File: src/rtl/defuse_round_if.sv
// defuse_round_if: button/switch/LFSR inputs and screen/timer outputs of the round sequencer
interface defuse_round_if;
  logic       rand_btn;
  logic       set;
  logic [3:0] switch;
  logic       enable;
  logic       tick;
  logic [7:0] lfsr_val;
  logic       lfsr_step;
  logic [1:0] first;
  logic [1:0] second;
  logic [1:0] third;
  logic [1:0] fourth;
  logic [1:0] main;
  logic [2:0] check;
  logic [7:0] period;
  logic [1:0] strikes;
  logic [2:0] status;
  modport master (
    output rand_btn, set, switch, enable, tick, lfsr_val,
    input  lfsr_step, first, second, third, fourth, main, check, period, strikes, status
  );
  modport slave (
    input  rand_btn, set, switch, enable, tick, lfsr_val,
    output lfsr_step, first, second, third, fourth, main, check, period, strikes, status
  );
endinterface

File: src/rtl/defuse_round_ctrl.sv
// defuse_round_ctrl: bomb-defuse round sequencer (scramble, arm, countdown, grading, strikes)
module defuse_round_ctrl #(
  parameter logic [7:0] TIME_LIMIT  = 8'd60,
  parameter logic [1:0] MAX_STRIKES = 2'd3
) (
  input logic          clk,
  input logic          rst,
  defuse_round_if.slave bus
);
  typedef enum logic [2:0] {IDLE, SHUFFLE, READY, ARMED, DEFUSED, EXPLODED} state_t;
  state_t     state, nxt;
  logic       rand_q, set_q, re, se, te, win;
  logic [1:0] first_n, second_n, third_n, fourth_n, main_n, idx, up;
  logic [7:0] period_n;
  logic [1:0] strikes_n;
  logic [3:0] key, eq;
  logic [2:0] chk;
  function automatic logic [3:0] key_of(input logic [1:0] a, b, c, d, m);
    return {a == m, b == m, c == m, d == m};
  endfunction
  always_comb begin
    re        = bus.enable & bus.rand_btn & ~rand_q;
    se        = bus.enable & bus.set & ~set_q;
    te        = bus.enable & bus.tick;
    idx       = bus.lfsr_val[5:4] ^ bus.lfsr_val[7:6];
    win       = bus.switch == key_of(bus.first, bus.second, bus.third, bus.fourth, bus.main);
    up        = (bus.strikes == MAX_STRIKES) ? MAX_STRIKES : bus.strikes + 2'd1;
    nxt       = state;
    first_n   = bus.first;
    second_n  = bus.second;
    third_n   = bus.third;
    fourth_n  = bus.fourth;
    main_n    = bus.main;
    period_n  = bus.period;
    strikes_n = bus.strikes;
    case (state)
      IDLE:    nxt = re ? SHUFFLE : IDLE;
      SHUFFLE: begin
        nxt       = READY;
        first_n   = bus.lfsr_val[1:0];
        second_n  = bus.lfsr_val[3:2];
        third_n   = bus.lfsr_val[5:4];
        fourth_n  = bus.lfsr_val[7:6];
        main_n    = idx == 2'd0 ? bus.lfsr_val[1:0] : idx == 2'd1 ? bus.lfsr_val[3:2] :
                    idx == 2'd2 ? bus.lfsr_val[5:4] : bus.lfsr_val[7:6];
        period_n  = TIME_LIMIT;
        strikes_n = 2'd0;
      end
      READY:   nxt = re ? SHUFFLE : se ? ARMED : READY;
      ARMED: begin
        if (se && win) nxt = DEFUSED;
        else begin
          strikes_n = se ? up : bus.strikes;
          period_n  = (te && bus.period != 8'd0) ? bus.period - 8'd1 : bus.period;
          if ((se && up == MAX_STRIKES) || (te && bus.period == 8'd1)) nxt = EXPLODED;
        end
      end
      DEFUSED, EXPLODED: nxt = re ? SHUFFLE : state;
      default: nxt = IDLE;
    endcase
    // grade against the screens that will be on display after this edge
    key = key_of(first_n, second_n, third_n, fourth_n, main_n);
    eq  = ~(bus.switch ^ key);
    chk = {2'b0, eq[0]} + {2'b0, eq[1]} + {2'b0, eq[2]} + {2'b0, eq[3]};
  end
  always_ff @(posedge clk or posedge rst) begin
    if (rst) begin
      state         <= IDLE;
      rand_q        <= 1'b0;
      set_q         <= 1'b0;
      bus.lfsr_step <= 1'b0;
      bus.first     <= 2'd0;
      bus.second    <= 2'd0;
      bus.third     <= 2'd0;
      bus.fourth    <= 2'd0;
      bus.main      <= 2'd0;
      bus.check     <= 3'd0;
      bus.period    <= 8'd0;
      bus.strikes   <= 2'd0;
    end else begin
      state         <= nxt;
      rand_q        <= bus.rand_btn;
      set_q         <= bus.set;
      bus.lfsr_step <= nxt == SHUFFLE;
      bus.first     <= first_n;
      bus.second    <= second_n;
      bus.third     <= third_n;
      bus.fourth    <= fourth_n;
      bus.main      <= main_n;
      bus.period    <= period_n;
      bus.strikes   <= strikes_n;
      bus.check     <= !bus.enable ? bus.check : (nxt == READY || nxt == ARMED) ? chk : 3'd0;
    end
  end
  assign bus.status = state;
endmodule

File: src/flat_wrapper.sv
// flat-port wrapper written by rule: the top's interface ports become plain ports
module defuse_round_ctrl_flat 
#(
  parameter logic [7:0] TIME_LIMIT  = 8'd60,
  parameter logic [1:0] MAX_STRIKES = 2'd3
)
  (clk, rst, bus_rand_btn, bus_set, bus_switch, bus_enable, bus_tick, bus_lfsr_val, bus_lfsr_step, bus_first, bus_second, bus_third, bus_fourth, bus_main, bus_check, bus_period, bus_strikes, bus_status);
  defuse_round_if bus_i ();
  input logic clk;
  input logic rst;
  input wire logic [$bits(bus_i.rand_btn)-1:0] bus_rand_btn;
  input wire logic [$bits(bus_i.set)-1:0] bus_set;
  input wire logic [$bits(bus_i.switch)-1:0] bus_switch;
  input wire logic [$bits(bus_i.enable)-1:0] bus_enable;
  input wire logic [$bits(bus_i.tick)-1:0] bus_tick;
  input wire logic [$bits(bus_i.lfsr_val)-1:0] bus_lfsr_val;
  output wire logic [$bits(bus_i.lfsr_step)-1:0] bus_lfsr_step;
  output wire logic [$bits(bus_i.first)-1:0] bus_first;
  output wire logic [$bits(bus_i.second)-1:0] bus_second;
  output wire logic [$bits(bus_i.third)-1:0] bus_third;
  output wire logic [$bits(bus_i.fourth)-1:0] bus_fourth;
  output wire logic [$bits(bus_i.main)-1:0] bus_main;
  output wire logic [$bits(bus_i.check)-1:0] bus_check;
  output wire logic [$bits(bus_i.period)-1:0] bus_period;
  output wire logic [$bits(bus_i.strikes)-1:0] bus_strikes;
  output wire logic [$bits(bus_i.status)-1:0] bus_status;
  assign bus_i.rand_btn = bus_rand_btn;
  assign bus_i.set = bus_set;
  assign bus_i.switch = bus_switch;
  assign bus_i.enable = bus_enable;
  assign bus_i.tick = bus_tick;
  assign bus_i.lfsr_val = bus_lfsr_val;
  assign bus_lfsr_step = bus_i.lfsr_step;
  assign bus_first = bus_i.first;
  assign bus_second = bus_i.second;
  assign bus_third = bus_i.third;
  assign bus_fourth = bus_i.fourth;
  assign bus_main = bus_i.main;
  assign bus_check = bus_i.check;
  assign bus_period = bus_i.period;
  assign bus_strikes = bus_i.strikes;
  assign bus_status = bus_i.status;
  defuse_round_ctrl #(.TIME_LIMIT(TIME_LIMIT), .MAX_STRIKES(MAX_STRIKES)) u_core (.clk(clk), .rst(rst), .bus(bus_i));
endmodule
File: config.mk
export PLATFORM = asap7
export DESIGN_NAME = defuse_round_ctrl_flat
export DESIGN_NICKNAME = d
export VERILOG_FILES = /design/src/rtl/defuse_round_if.sv /design/src/rtl/defuse_round_ctrl.sv /design/src/flat_wrapper.sv
export SDC_FILE = /design/constraint.sdc
export NUM_CORES = 1
export LEC_CHECK = 0
export BUFFER_PORTS_ARGS = -buffer_cell BUFx2_ASAP7_75t_R
export CAP_MARGIN = 40
export CORE_MARGIN = 2.5
export CORE_UTILIZATION = 60
export CORNER = BC
export CTS_CLUSTER_SIZE = 30
export DETAILED_ROUTE_END_ITERATION = 7
export GPL_ROUTABILITY_DRIVEN = 0
export PLACE_DENSITY_LB_ADDON = 0.15
export SYNTH_ARGS = -nofsm -noshare
export SYNTH_HDL_FRONTEND = slang
export SYNTH_SLANG_ARGS = --single-unit
File: constraint.sdc
# times in ps, capacitances in fF
create_clock -name clk -period 560 [get_ports clk]
set_input_delay 56 -clock clk [delete_from_list [all_inputs] [get_ports clk]]
set_output_delay 56 -clock clk [all_outputs]
set_load 1 [all_outputs]
File: asap7_excerpts/config.mk
# From asap7/config.mk (excerpt)
# A value set with ?= is a default, which the design's own settings replace.
export DONT_USE_CELLS          = *x1p*_ASAP7* *xp*_ASAP7*
export DONT_USE_CELLS          += SDF* ICG*
export IO_PLACER_H             ?= M4
export IO_PLACER_V             ?= M5
export MIN_ROUTING_LAYER       ?= M2
export MIN_CLK_ROUTING_LAYER   ?= M4
export MAX_ROUTING_LAYER       ?= M7
File: asap7_excerpts/tech.lef
# From asap7/lef/asap7_tech_1x_201209.lef (excerpt)
LAYER M1
  TYPE ROUTING ;
  DIRECTION VERTICAL ;
  PITCH 0.036 ;
  WIDTH 0.018 ;
END M1
LAYER M2
  TYPE ROUTING ;
  DIRECTION HORIZONTAL ;
  WIDTH 0.018 ;
  PITCH 0.045 0.036 ;
END M2
LAYER M3
  TYPE ROUTING ;
  DIRECTION VERTICAL ;
  PITCH 0.036 ;
  WIDTH 0.018 ;
END M3
LAYER M4
  TYPE ROUTING ;
  DIRECTION HORIZONTAL ;
  PITCH 0.048 ;
  WIDTH 0.024 ;
END M4
LAYER M5
  TYPE ROUTING ;
  DIRECTION VERTICAL ;
  PITCH 0.048 ;
  WIDTH 0.024 ;
END M5
LAYER M6
  TYPE ROUTING ;
  DIRECTION HORIZONTAL ;
  PITCH 0.064 ;
  WIDTH 0.032 ;
END M6
LAYER M7
  TYPE ROUTING ;
  DIRECTION VERTICAL ;
  PITCH 0.064 ;
  WIDTH 0.032 ;
  TYPE ROUTING ;
  DIRECTION VERTICAL ;
END M7
# From asap7/lef/asap7sc7p5t_28_R_1x_220121a.lef (excerpt)
SITE asap7sc7p5t
  CLASS CORE ;
  SIZE 0.054 BY 0.270 ;
END asap7sc7p5t
File: asap7_excerpts/setRC.tcl
# From asap7/setRC.tcl (excerpt)
# Resistance in kohm and capacitance in fF, per um of wire. Final timing uses extracted values instead.
set_layer_rc -layer M2 -resistance 4.62311E-02 -capacitance 1.84542E-01
set_layer_rc -layer M3 -resistance 3.63251E-02 -capacitance 1.53955E-01
set_layer_rc -layer M4 -resistance 2.03083E-02 -capacitance 1.89434E-01
set_layer_rc -layer M5 -resistance 1.93005E-02 -capacitance 1.71593E-01
set_layer_rc -layer M6 -resistance 1.18619E-02 -capacitance 1.76146E-01
set_layer_rc -layer M7 -resistance 1.25311E-02 -capacitance 1.47030E-01
set_wire_rc -signal -resistance 3.23151E-02 -capacitance 1.73323E-01
set_wire_rc -clock -resistance 5.13971E-02 -capacitance 1.44549E-01
File: asap7_excerpts/cells.lib
/* An excerpt, not the whole library; the values are those that the flow read. It holds, for a
   selection of cell families, the type with the most instances after synthesis. It also covers part
   of the worst setup path after synthesis. Delay tables are given for some arcs of that path. The
   other tables are samples, cut to their first index points. Units and nominal conditions, the same
   in each file, are given once. Other cells, attributes and tables are omitted. */
/* asap7/lib/NLDM/asap7sc7p5t_AO_RVT_FF_nldm_211120.lib.gz */
library (asap7sc7p5t_AO_RVT_FF_nldm_211120) {
  delay_model : table_lookup;
  capacitive_load_unit (1,ff);
  leakage_power_unit : "1pW";
  time_unit : "1ps";
  voltage_unit : "1V";
  input_threshold_pct_fall : 50;
  input_threshold_pct_rise : 50;
  nom_temperature : 0;
  nom_voltage : 0.77;
  output_threshold_pct_fall : 50;
  output_threshold_pct_rise : 50;
  slew_lower_threshold_pct_fall : 10;
  slew_lower_threshold_pct_rise : 10;
  slew_upper_threshold_pct_fall : 90;
  slew_upper_threshold_pct_rise : 90;
  operating_conditions (PVT_0P77V_0C) {
    process : 1;
    temperature : 0;
    voltage : 0.77;
  }
  cell (AO21x1_ASAP7_75t_R) {
    area : 0.08748;
    leakage_power () {
      value : 82.0151;
    }
    pin (Y) {
      direction : output;
      function : "(A1 * A2) + (B)";
    }
    pin (A1) {
      direction : input;
      capacitance : 0.620008;
    }
    pin (A2) {
      direction : input;
      capacitance : 0.634173;
    }
    pin (B) {
      direction : input;
      capacitance : 0.634463;
    }
  }
}
/* asap7/lib/NLDM/asap7sc7p5t_INVBUF_RVT_FF_nldm_220122.lib.gz */
library (asap7sc7p5t_INVBUF_RVT_FF_nldm_211120) {
  lu_table_template (delay_template_7x7_x1) {
    variable_1 : input_net_transition;
    variable_2 : total_output_net_capacitance;
  }
  cell (INVx1_ASAP7_75t_R) {
    area : 0.04374;
    leakage_power () {
      value : 32.6162;
    }
    pin (Y) {
      direction : output;
      function : "!A";
    }
    pin (A) {
      direction : input;
      capacitance : 0.683716;
    }
  }
  cell (INVx4_ASAP7_75t_R) {
    area : 0.08748;
    pin (Y) {
      direction : output;
      function : "!A";
      timing () {
        related_pin : "A";
        timing_sense : negative_unate;
        timing_type : combinational;
        cell_fall (delay_template_7x7_x1) {
          index_1 ("5, 10, 20, 40, 80, 160, 320");
          index_2 ("2.88, 5.76, 11.52, 23.04, 46.08, 92.16, 184.32");
          values ( \
            "4.56909, 6.31053, 9.6692, 16.4272, 29.8841, 56.7932, 110.66", \
            "5.67323, 7.83062, 11.2904, 18.0819, 31.5197, 58.4424, 112.362", \
            "7.1301, 9.94438, 14.2799, 21.2275, 34.5798, 61.6014, 115.509", \
            "8.92144, 12.7233, 18.5092, 27.2137, 41.056, 68.0348, 121.801", \
            "11.0377, 16.0549, 23.7121, 35.4565, 53.0595, 80.7491, 134.192", \
            "13.2269, 19.9638, 30.1492, 45.7458, 69.2429, 104.854, 160.627", \
            "14.8096, 23.8453, 37.647, 58.6585, 90.0325, 136.844, 208.009" \
          );
        }
      }
    }
    pin (A) {
      direction : input;
      capacitance : 2.5933;
    }
  }
}
/* asap7/lib/NLDM/asap7sc7p5t_SIMPLE_RVT_FF_nldm_211120.lib.gz */
library (asap7sc7p5t_SIMPLE_RVT_FF_nldm_250407) {
  lu_table_template (delay_template_7x7) {
    variable_1 : input_net_transition;
    variable_2 : total_output_net_capacitance;
  }
  cell (OR3x2_ASAP7_75t_R) {
    area : 0.10206;
    pin (Y) {
      direction : output;
      function : "(A) + (B) + (C)";
      timing () {
        related_pin : "B";
        timing_sense : positive_unate;
        timing_type : combinational;
        cell_fall (delay_template_7x7) {
          index_1 ("5, 10, 20, 40, 80, 160, 320");
          index_2 ("1.44, 2.88, 5.76, 11.52, 23.04, 46.08, 92.16");
          values ( \
            "23.9023, 26.8267, 31.5432, 39.4717, 53.6361, 80.7003, 134.334", \
            "24.965, 27.8852, 32.607, 40.5387, 54.7085, 81.7863, 135.418", \
            "27.2098, 30.1221, 34.8466, 42.7785, 56.9524, 84.0419, 137.67", \
            "31.377, 34.3458, 39.1263, 47.0778, 61.2802, 88.3873, 141.991", \
            "37.87, 40.9262, 45.8467, 53.9963, 68.4202, 95.6369, 149.232", \
            "48.1023, 51.3454, 56.4928, 64.7899, 79.3269, 106.657, 160.408", \
            "64.4479, 68.0027, 73.5497, 82.2485, 97.0238, 124.364, 178.1" \
          );
        }
      }
    }
    pin (A) {
      direction : input;
      capacitance : 0.654571;
    }
    pin (B) {
      direction : input;
      capacitance : 0.613134;
    }
    pin (C) {
      direction : input;
      capacitance : 0.643408;
    }
  }
  cell (XNOR2x2_ASAP7_75t_R) {
    area : 0.16038;
    cell_leakage_power : 154.365;
    leakage_power () {
      value : 154.365;
    }
    pin (Y) {
      direction : output;
      function : "(A * B) + (!A * !B)";
      timing () {
        related_pin : "B";
        timing_sense : non_unate;
        timing_type : combinational;
        cell_rise (delay_template_7x7) {
          index_1 ("5, 10, 20, 40, 80, 160, 320");
          index_2 ("1.44, 2.88, 5.76, 11.52, 23.04, 46.08, 92.16");
          values ( \
            "20.2804, 22.5535, 26.6155, 34.3538, 49.5949, 79.9903, 140.713", \
            "21.748, 24.0141, 28.081, 35.8203, 51.0566, 81.4498, 142.173", \
            "24.3823, 26.647, 30.717, 38.4573, 53.7024, 84.1071, 144.818", \
            "27.984, 30.251, 34.3231, 42.0639, 57.2969, 87.6904, 148.423", \
            "33.1852, 35.4639, 39.5367, 47.2814, 62.5536, 92.9038, 153.617", \
            "40.6356, 42.9341, 47.0218, 54.7773, 70.0252, 100.459, 161.107", \
            "51.6216, 53.9281, 58.0407, 65.8239, 81.1063, 111.496, 172.279" \
          );
        }
      }
    }
    pin (A) {
      direction : input;
      capacitance : 1.08224;
    }
    pin (B) {
      direction : input;
      capacitance : 1.01434;
    }
  }
}
/* asap7/lib/NLDM/asap7sc7p5t_SEQ_RVT_FF_nldm_220123.lib */
library (asap7sc7p5t_SEQ_RVT_FF_nldm_220123) {
  power_lut_template (passive_power_template_7x1) {
    variable_1 : input_transition_time;
  }
  cell (DFFASRHQNx1_ASAP7_75t_R) {
    area : 0.37908;
    leakage_power () {
      value : 190.671;
    }
    pin (QN) {
      direction : output;
      function : "IQN";
    }
    pin (CLK) {
      direction : input;
      capacitance : 0.503152;
      internal_power () {
        when : "(!D * !RESETN * !SETN * !QN)";
        rise_power (passive_power_template_7x1) {
          index_1 ("5, 10");
          values ( \
            "0.3345, 0.32966" \
          );
        }
      }
    }
    pin (D) {
      direction : input;
      capacitance : 0.623429;
    }
    pin (RESETN) {
      direction : input;
      capacitance : 0.802909;
    }
    pin (SETN) {
      direction : input;
      capacitance : 1.16446;
    }
    ff (IQN,IQNN) {
      clear : "!SETN";
      clocked_on : "CLK";
      next_state : "!D";
      preset : "!RESETN";
    }
  }
}
# The excerpt's cells in the synthesized netlist
# cell_type count total_area_um2
set synth_cells_by_type {}
lappend synth_cells_by_type {INVx1 37 1.618}
lappend synth_cells_by_type {DFFASRHQNx1 29 10.993}
lappend synth_cells_by_type {XNOR2x2 19 3.047}
lappend synth_cells_by_type {AO21x1 18 1.575}
lappend synth_cells_by_type {OR3x2 2 0.204}
lappend synth_cells_by_type {INVx4 1 0.087}
lappend synth_cells_by_type {{types not in the excerpt (32)} 120 12.787}
lappend synth_cells_by_type {{all cells} 226 30.312}

# Worst setup path after synthesis, arc by arc
# Ideal clock, no wire load.
dict set report synth_path_start {
  path_kind {register -> register}
  launch_clk_at_ps 0.0
}
# cell_type pins edge_in_out in_slew_ps load_cap_fF cell_delay_ps out_arrival_ps
set synth_path_arcs {}
lappend synth_path_arcs {DFFASRHQNx1 {CLK to QN} {rise to rise} 0.0 5.01 51.9 51.9}
lappend synth_path_arcs {INVx4 {A to Y} {rise to fall} 39.6 4.52 11.0 63.0}
lappend synth_path_arcs {OR3x2 {B to Y} {fall to fall} 13.9 2.60 28.2 91.2}
lappend synth_path_arcs {BUFx6f {A to Y} {fall to fall} 13.6 7.57 17.0 108.1}
lappend synth_path_arcs {AO32x1 {B1 to Y} {fall to fall} 10.0 1.69 24.9 133.0}
lappend synth_path_arcs {OR3x1 {B to Y} {fall to fall} 13.3 0.60 20.6 153.6}
lappend synth_path_arcs {AO222x2 {C2 to Y} {fall to fall} 8.3 1.70 30.4 184.0}
lappend synth_path_arcs {XNOR2x1 {B to Y} {fall to fall} 12.0 3.04 20.3 204.3}
lappend synth_path_arcs {XNOR2x2 {B to Y} {fall to rise} 19.0 2.04 25.1 229.4}
lappend synth_path_arcs {FAx1 {A to CON} {rise to fall} 11.0 2.02 18.0 247.3}
lappend synth_path_arcs {INVx1 {A to Y} {fall to rise} 29.3 0.52 9.1 256.5}
lappend synth_path_arcs {AND5x1 {B to Y} {rise to rise} 10.7 0.60 27.4 283.8}
lappend synth_path_arcs {OR3x2 {B to Y} {rise to rise} 11.9 0.62 12.8 296.7}
dict set report synth_path_end {
  arrival_ps 296.7
  required_ps 545.5
  slack_ps 248.8
}

==> run_results.csv <==
group,metric,value,unit
outcome,status,"finished, final reports clean",
worst_setup_path,startpoint_type,"register",
power_and_ir_drop,p_seq_frac,0.242,
finish,area_delta_synth_final,17.5,%
clocking,cts-resized-gates,0,
yosys,synth.avg_cell_area,0.134,sq um
die,ioPinCount,45,
clocking,clkSinkCount,29,
routing,drt-vias-per-instance,6.53,
timing,fin_crit_sh,0.658,
place,port_buffers,44,
power_and_ir_drop,p_leak,18.9,nW
worst_setup_path,reg2regPathDepth,11,
worst_setup_path,worstPathMaxFanout,21,
finish,design_area,35.6,sq um
power_and_ir_drop,power_frac_comb,0.675,
yosys,netlist_top_cells_area,"DFFASRHQNx1 (36%), XNOR2x2 (10%), INVx1 (5.3%), AO21x1 (5.2%), NAND2x1 (4.6%)",
yosys,yosys_warnings,1,
worst_setup_path,rrSetupSlack,191,ps
yosys,ys.flop_type,"DFFASRHQNx1",
global_route,grt_pass1_wl,1030,um
global_route,grt_pass1_vias,2013,
power_and_ir_drop,power,607,uW
yosys,yosys.cell_types.count,38,
routing,wire_per_inst,1.90,um
yosys,synthDominantCellAreaShare,0.363,
job,max-cap-violations,0,
timing,final_hold_viol_count,0,
finish,nNetsFinal,309,
die,die_x,12.1,um
global_route,track_usage,0.0537,
timing,finalCriticalPeriod,369,ps
power_and_ir_drop,switching_share,0.430,
power_and_ir_drop,p_switching,261,uW
routing,via_count,2227,
worst_setup_path,path_class,"reg2reg",
place,post-dp-hpwl,541,um
clocking,cts_buffer_depth,2,
routing,wl,647,um
clocking,clkTransAtPathRegs,20,ps
timing,finalSetupTns,0,ps
yosys,yosys.area.top_type,"DFFASRHQNx1",
timing,worstMarginPinSlew,96.8,ps
routing,drtAntennaViolNets,0,
yosys,netlist_area,30.3,sq um
worst_setup_path,setup.worst_path.end,"u_core.bus.check[1]",
timing,maxSlewViolCount,0,
clocking,ctsHoldBuffers,0,
place,place_ws,199,ps
power_and_ir_drop,p_per_area,17100,nW/um^2
timing,relSlewSlack,0.698,
finish,layout-drive-gt1-share,0.316,
power_and_ir_drop,vdd_drop_max,3.42,mV
clocking,cts_tree,"done",
power_and_ir_drop,clkPwrFrac,0.083,
place,dp.cells,333,
finish,final_cells,341,
yosys,syn_inst,226,
worst_setup_path,critPathLaunch,"u_core.bus.status[2]",
timing,setup_violations,0,
timing,hold-worst-slack,18.0,ps
finish,final_util,0.751,
timing,worst_slack,191,ps
die,die_h,12.1,um
die,core_area,47.4,sq um
worst_setup_path,required,584,ps
clocking,ctsRootBufferMaster,"BUFx2",
routing,drt_first_iter_violations,56,
worst_setup_path,reg2reg_from,"u_core.bus.status[2]",
worst_setup_path,cp.arrival,393,ps
yosys,synth-seq-cells,29,
power_and_ir_drop,p_int,346,uW
hold_path,hp-class,"in2reg",
worst_setup_path,r2r_end,"u_core.bus.check[1]",
timing,final.setup_skew,3.29,ps
yosys,seq_area_frac_synth,0.363,
yosys,async_reset_ff_frac,1.00,
die,dieArea,147,sq um
timing,fmax,2.71,GHz
clocking,h-tree-depth,2,
clocking,cts_buffers,5,
die,initial_core_util,0.640,
clocking,cts_setup_buffers,0,
finish,antenna_cells,0,
die,rows,25,
place,post_dp_cell_area,34.9,sq um
timing,rsz0062_at_grt,"false",
global_route,grt-ovfl-total,0,
routing,first_pass_iters,2,
routing,drc,0,
worst_setup_path,cp-end-kind,"register",
global_route,grt_max_degree,22,
clocking,insertion_delay,37,ps
[cells by family (layout without fill, tap and decap cells)]
logic type               count (synthesis)  count (layout)  synth area share
adder cells (fa/ha/maj)                  2               2            0.0111
other                                    1              29           0.00144
flip-flops                              29              29             0.363
AND/OR/NAND/NOR                         73              73             0.241
XOR/XNOR                                23              23             0.122
AO/OA/AOI/OAI                           42              42             0.153
buffers and inverters                   56              93             0.108
[placed cells by master (no fill, tap or decap), drive strengths merged, types with 2 or more instances in the layout]
cell / synthesis / routed
OR5: 2 / 2
AO21: 18 / 18
OAI22: 2 / 2
AND4: 13 / 13
NAND3: 6 / 6
OR3: 10 / 10
NAND2: 16 / 16
OAI21: 6 / 6
XOR2: 3 / 3
TIEHI: 1 / 29
NOR2: 2 / 2
AND2: 4 / 4
DFFASRHQN: 29 / 29
OR4: 2 / 2
AOI21: 4 / 4
BUF: 16 / 52
AND3: 12 / 12
INV: 40 / 41
AND5: 4 / 4
OA21: 3 / 3
XNOR2: 20 / 20
AO32: 4 / 4
[state kept, by name (all words and copies together) (netlist names), 2 cells and up]
| name | flops |
|---|---|
| u_core.bus.period | 8 |
| u_core.bus.check | 3 |
| u_core.bus.main | 2 |
| u_core.bus.third | 2 |
| u_core.bus.second | 2 |
| u_core.bus.status | 3 |
| u_core.bus.first | 2 |
| u_core.bus.fourth | 2 |
| u_core.bus.strikes | 2 |
[power groups by stage]
| stage | combinational (mW) | clock [mW] | sequential [mW] |
|---|---|---|---|
| after floorplan | 0.382 | 0 | 0.141 |
| after global placement | 0.407 | 0 | 0.148 |
| after detailed placement | 0.410 | 0 | 0.149 |
| after CTS | 0.412 | 0.0511 | 0.146 |
| after global routing | 0.430 | 0.0537 | 0.149 |
| final | 0.410 | 0.0505 | 0.147 |
[layer usage]
| layer | GRT usage | wire, um |
|---|---|---|
| M2 | 0.119 | 224 |
| M6 | 0 | 0 |
| M7 | 0 | 0 |
| M5 | 0.0159 | 27 |
| M3 | 0.0976 | 295 |
| M4 | 0.0304 | 100 |
[cell usage after synthesis, drive strengths merged (4+ instances only)]
library cell   n
INV           40
DFFASRHQN     29
XNOR2         20
AO21          18
BUF           16
NAND2         16
AND4          13
AND3          12
OR3           10
NAND3          6
OAI21          6
AND2           4
AND5           4
AO32           4
AOI21          4
[worst min path at each step]
stage / end / cells past startpoint / from / slack, ps
2_1_floorplan: u_core.bus.period[6] / 1 / u_core.bus.period[6] / 39
3_3_place_gp: u_core.bus.period[6] / 1 / u_core.bus.period[6] / 42
3_5_place_dp: u_core.bus.period[6] / 1 / u_core.bus.period[6] / 42
4_1_cts: u_core.rand_q / 1 / bus_rand_btn / 17
5_1_grt: u_core.rand_q / 1 / bus_rand_btn / 15
6_report: u_core.rand_q / 1 / bus_rand_btn / 18
[cell type report]
cell class	instances	area [sq um]
clock buffers	7	0.612
clock inverters	1	0.0729
fillers	286	11.8
inverters	40	1.84
multi-input cells	140	16.0
flip-flops and latches	29	11.0
well taps	50	1.46
tie cells	29	1.27
repair buffers	45	3.35
[worst max-delay path, cell delays in order, from the launching register on]
cell and delay [ps]:
DFFASRHQNx1 79, INVx3 13, OR3x2 51, AOI22x1 42, AO21x1 20, AND4x1 23, XNOR2x2 30, XNOR2x2 24
FAx1 19, INVx1 10, AND5x1 28, OR3x2 13
Note: power is estimated with default switching activity, not from simulation.
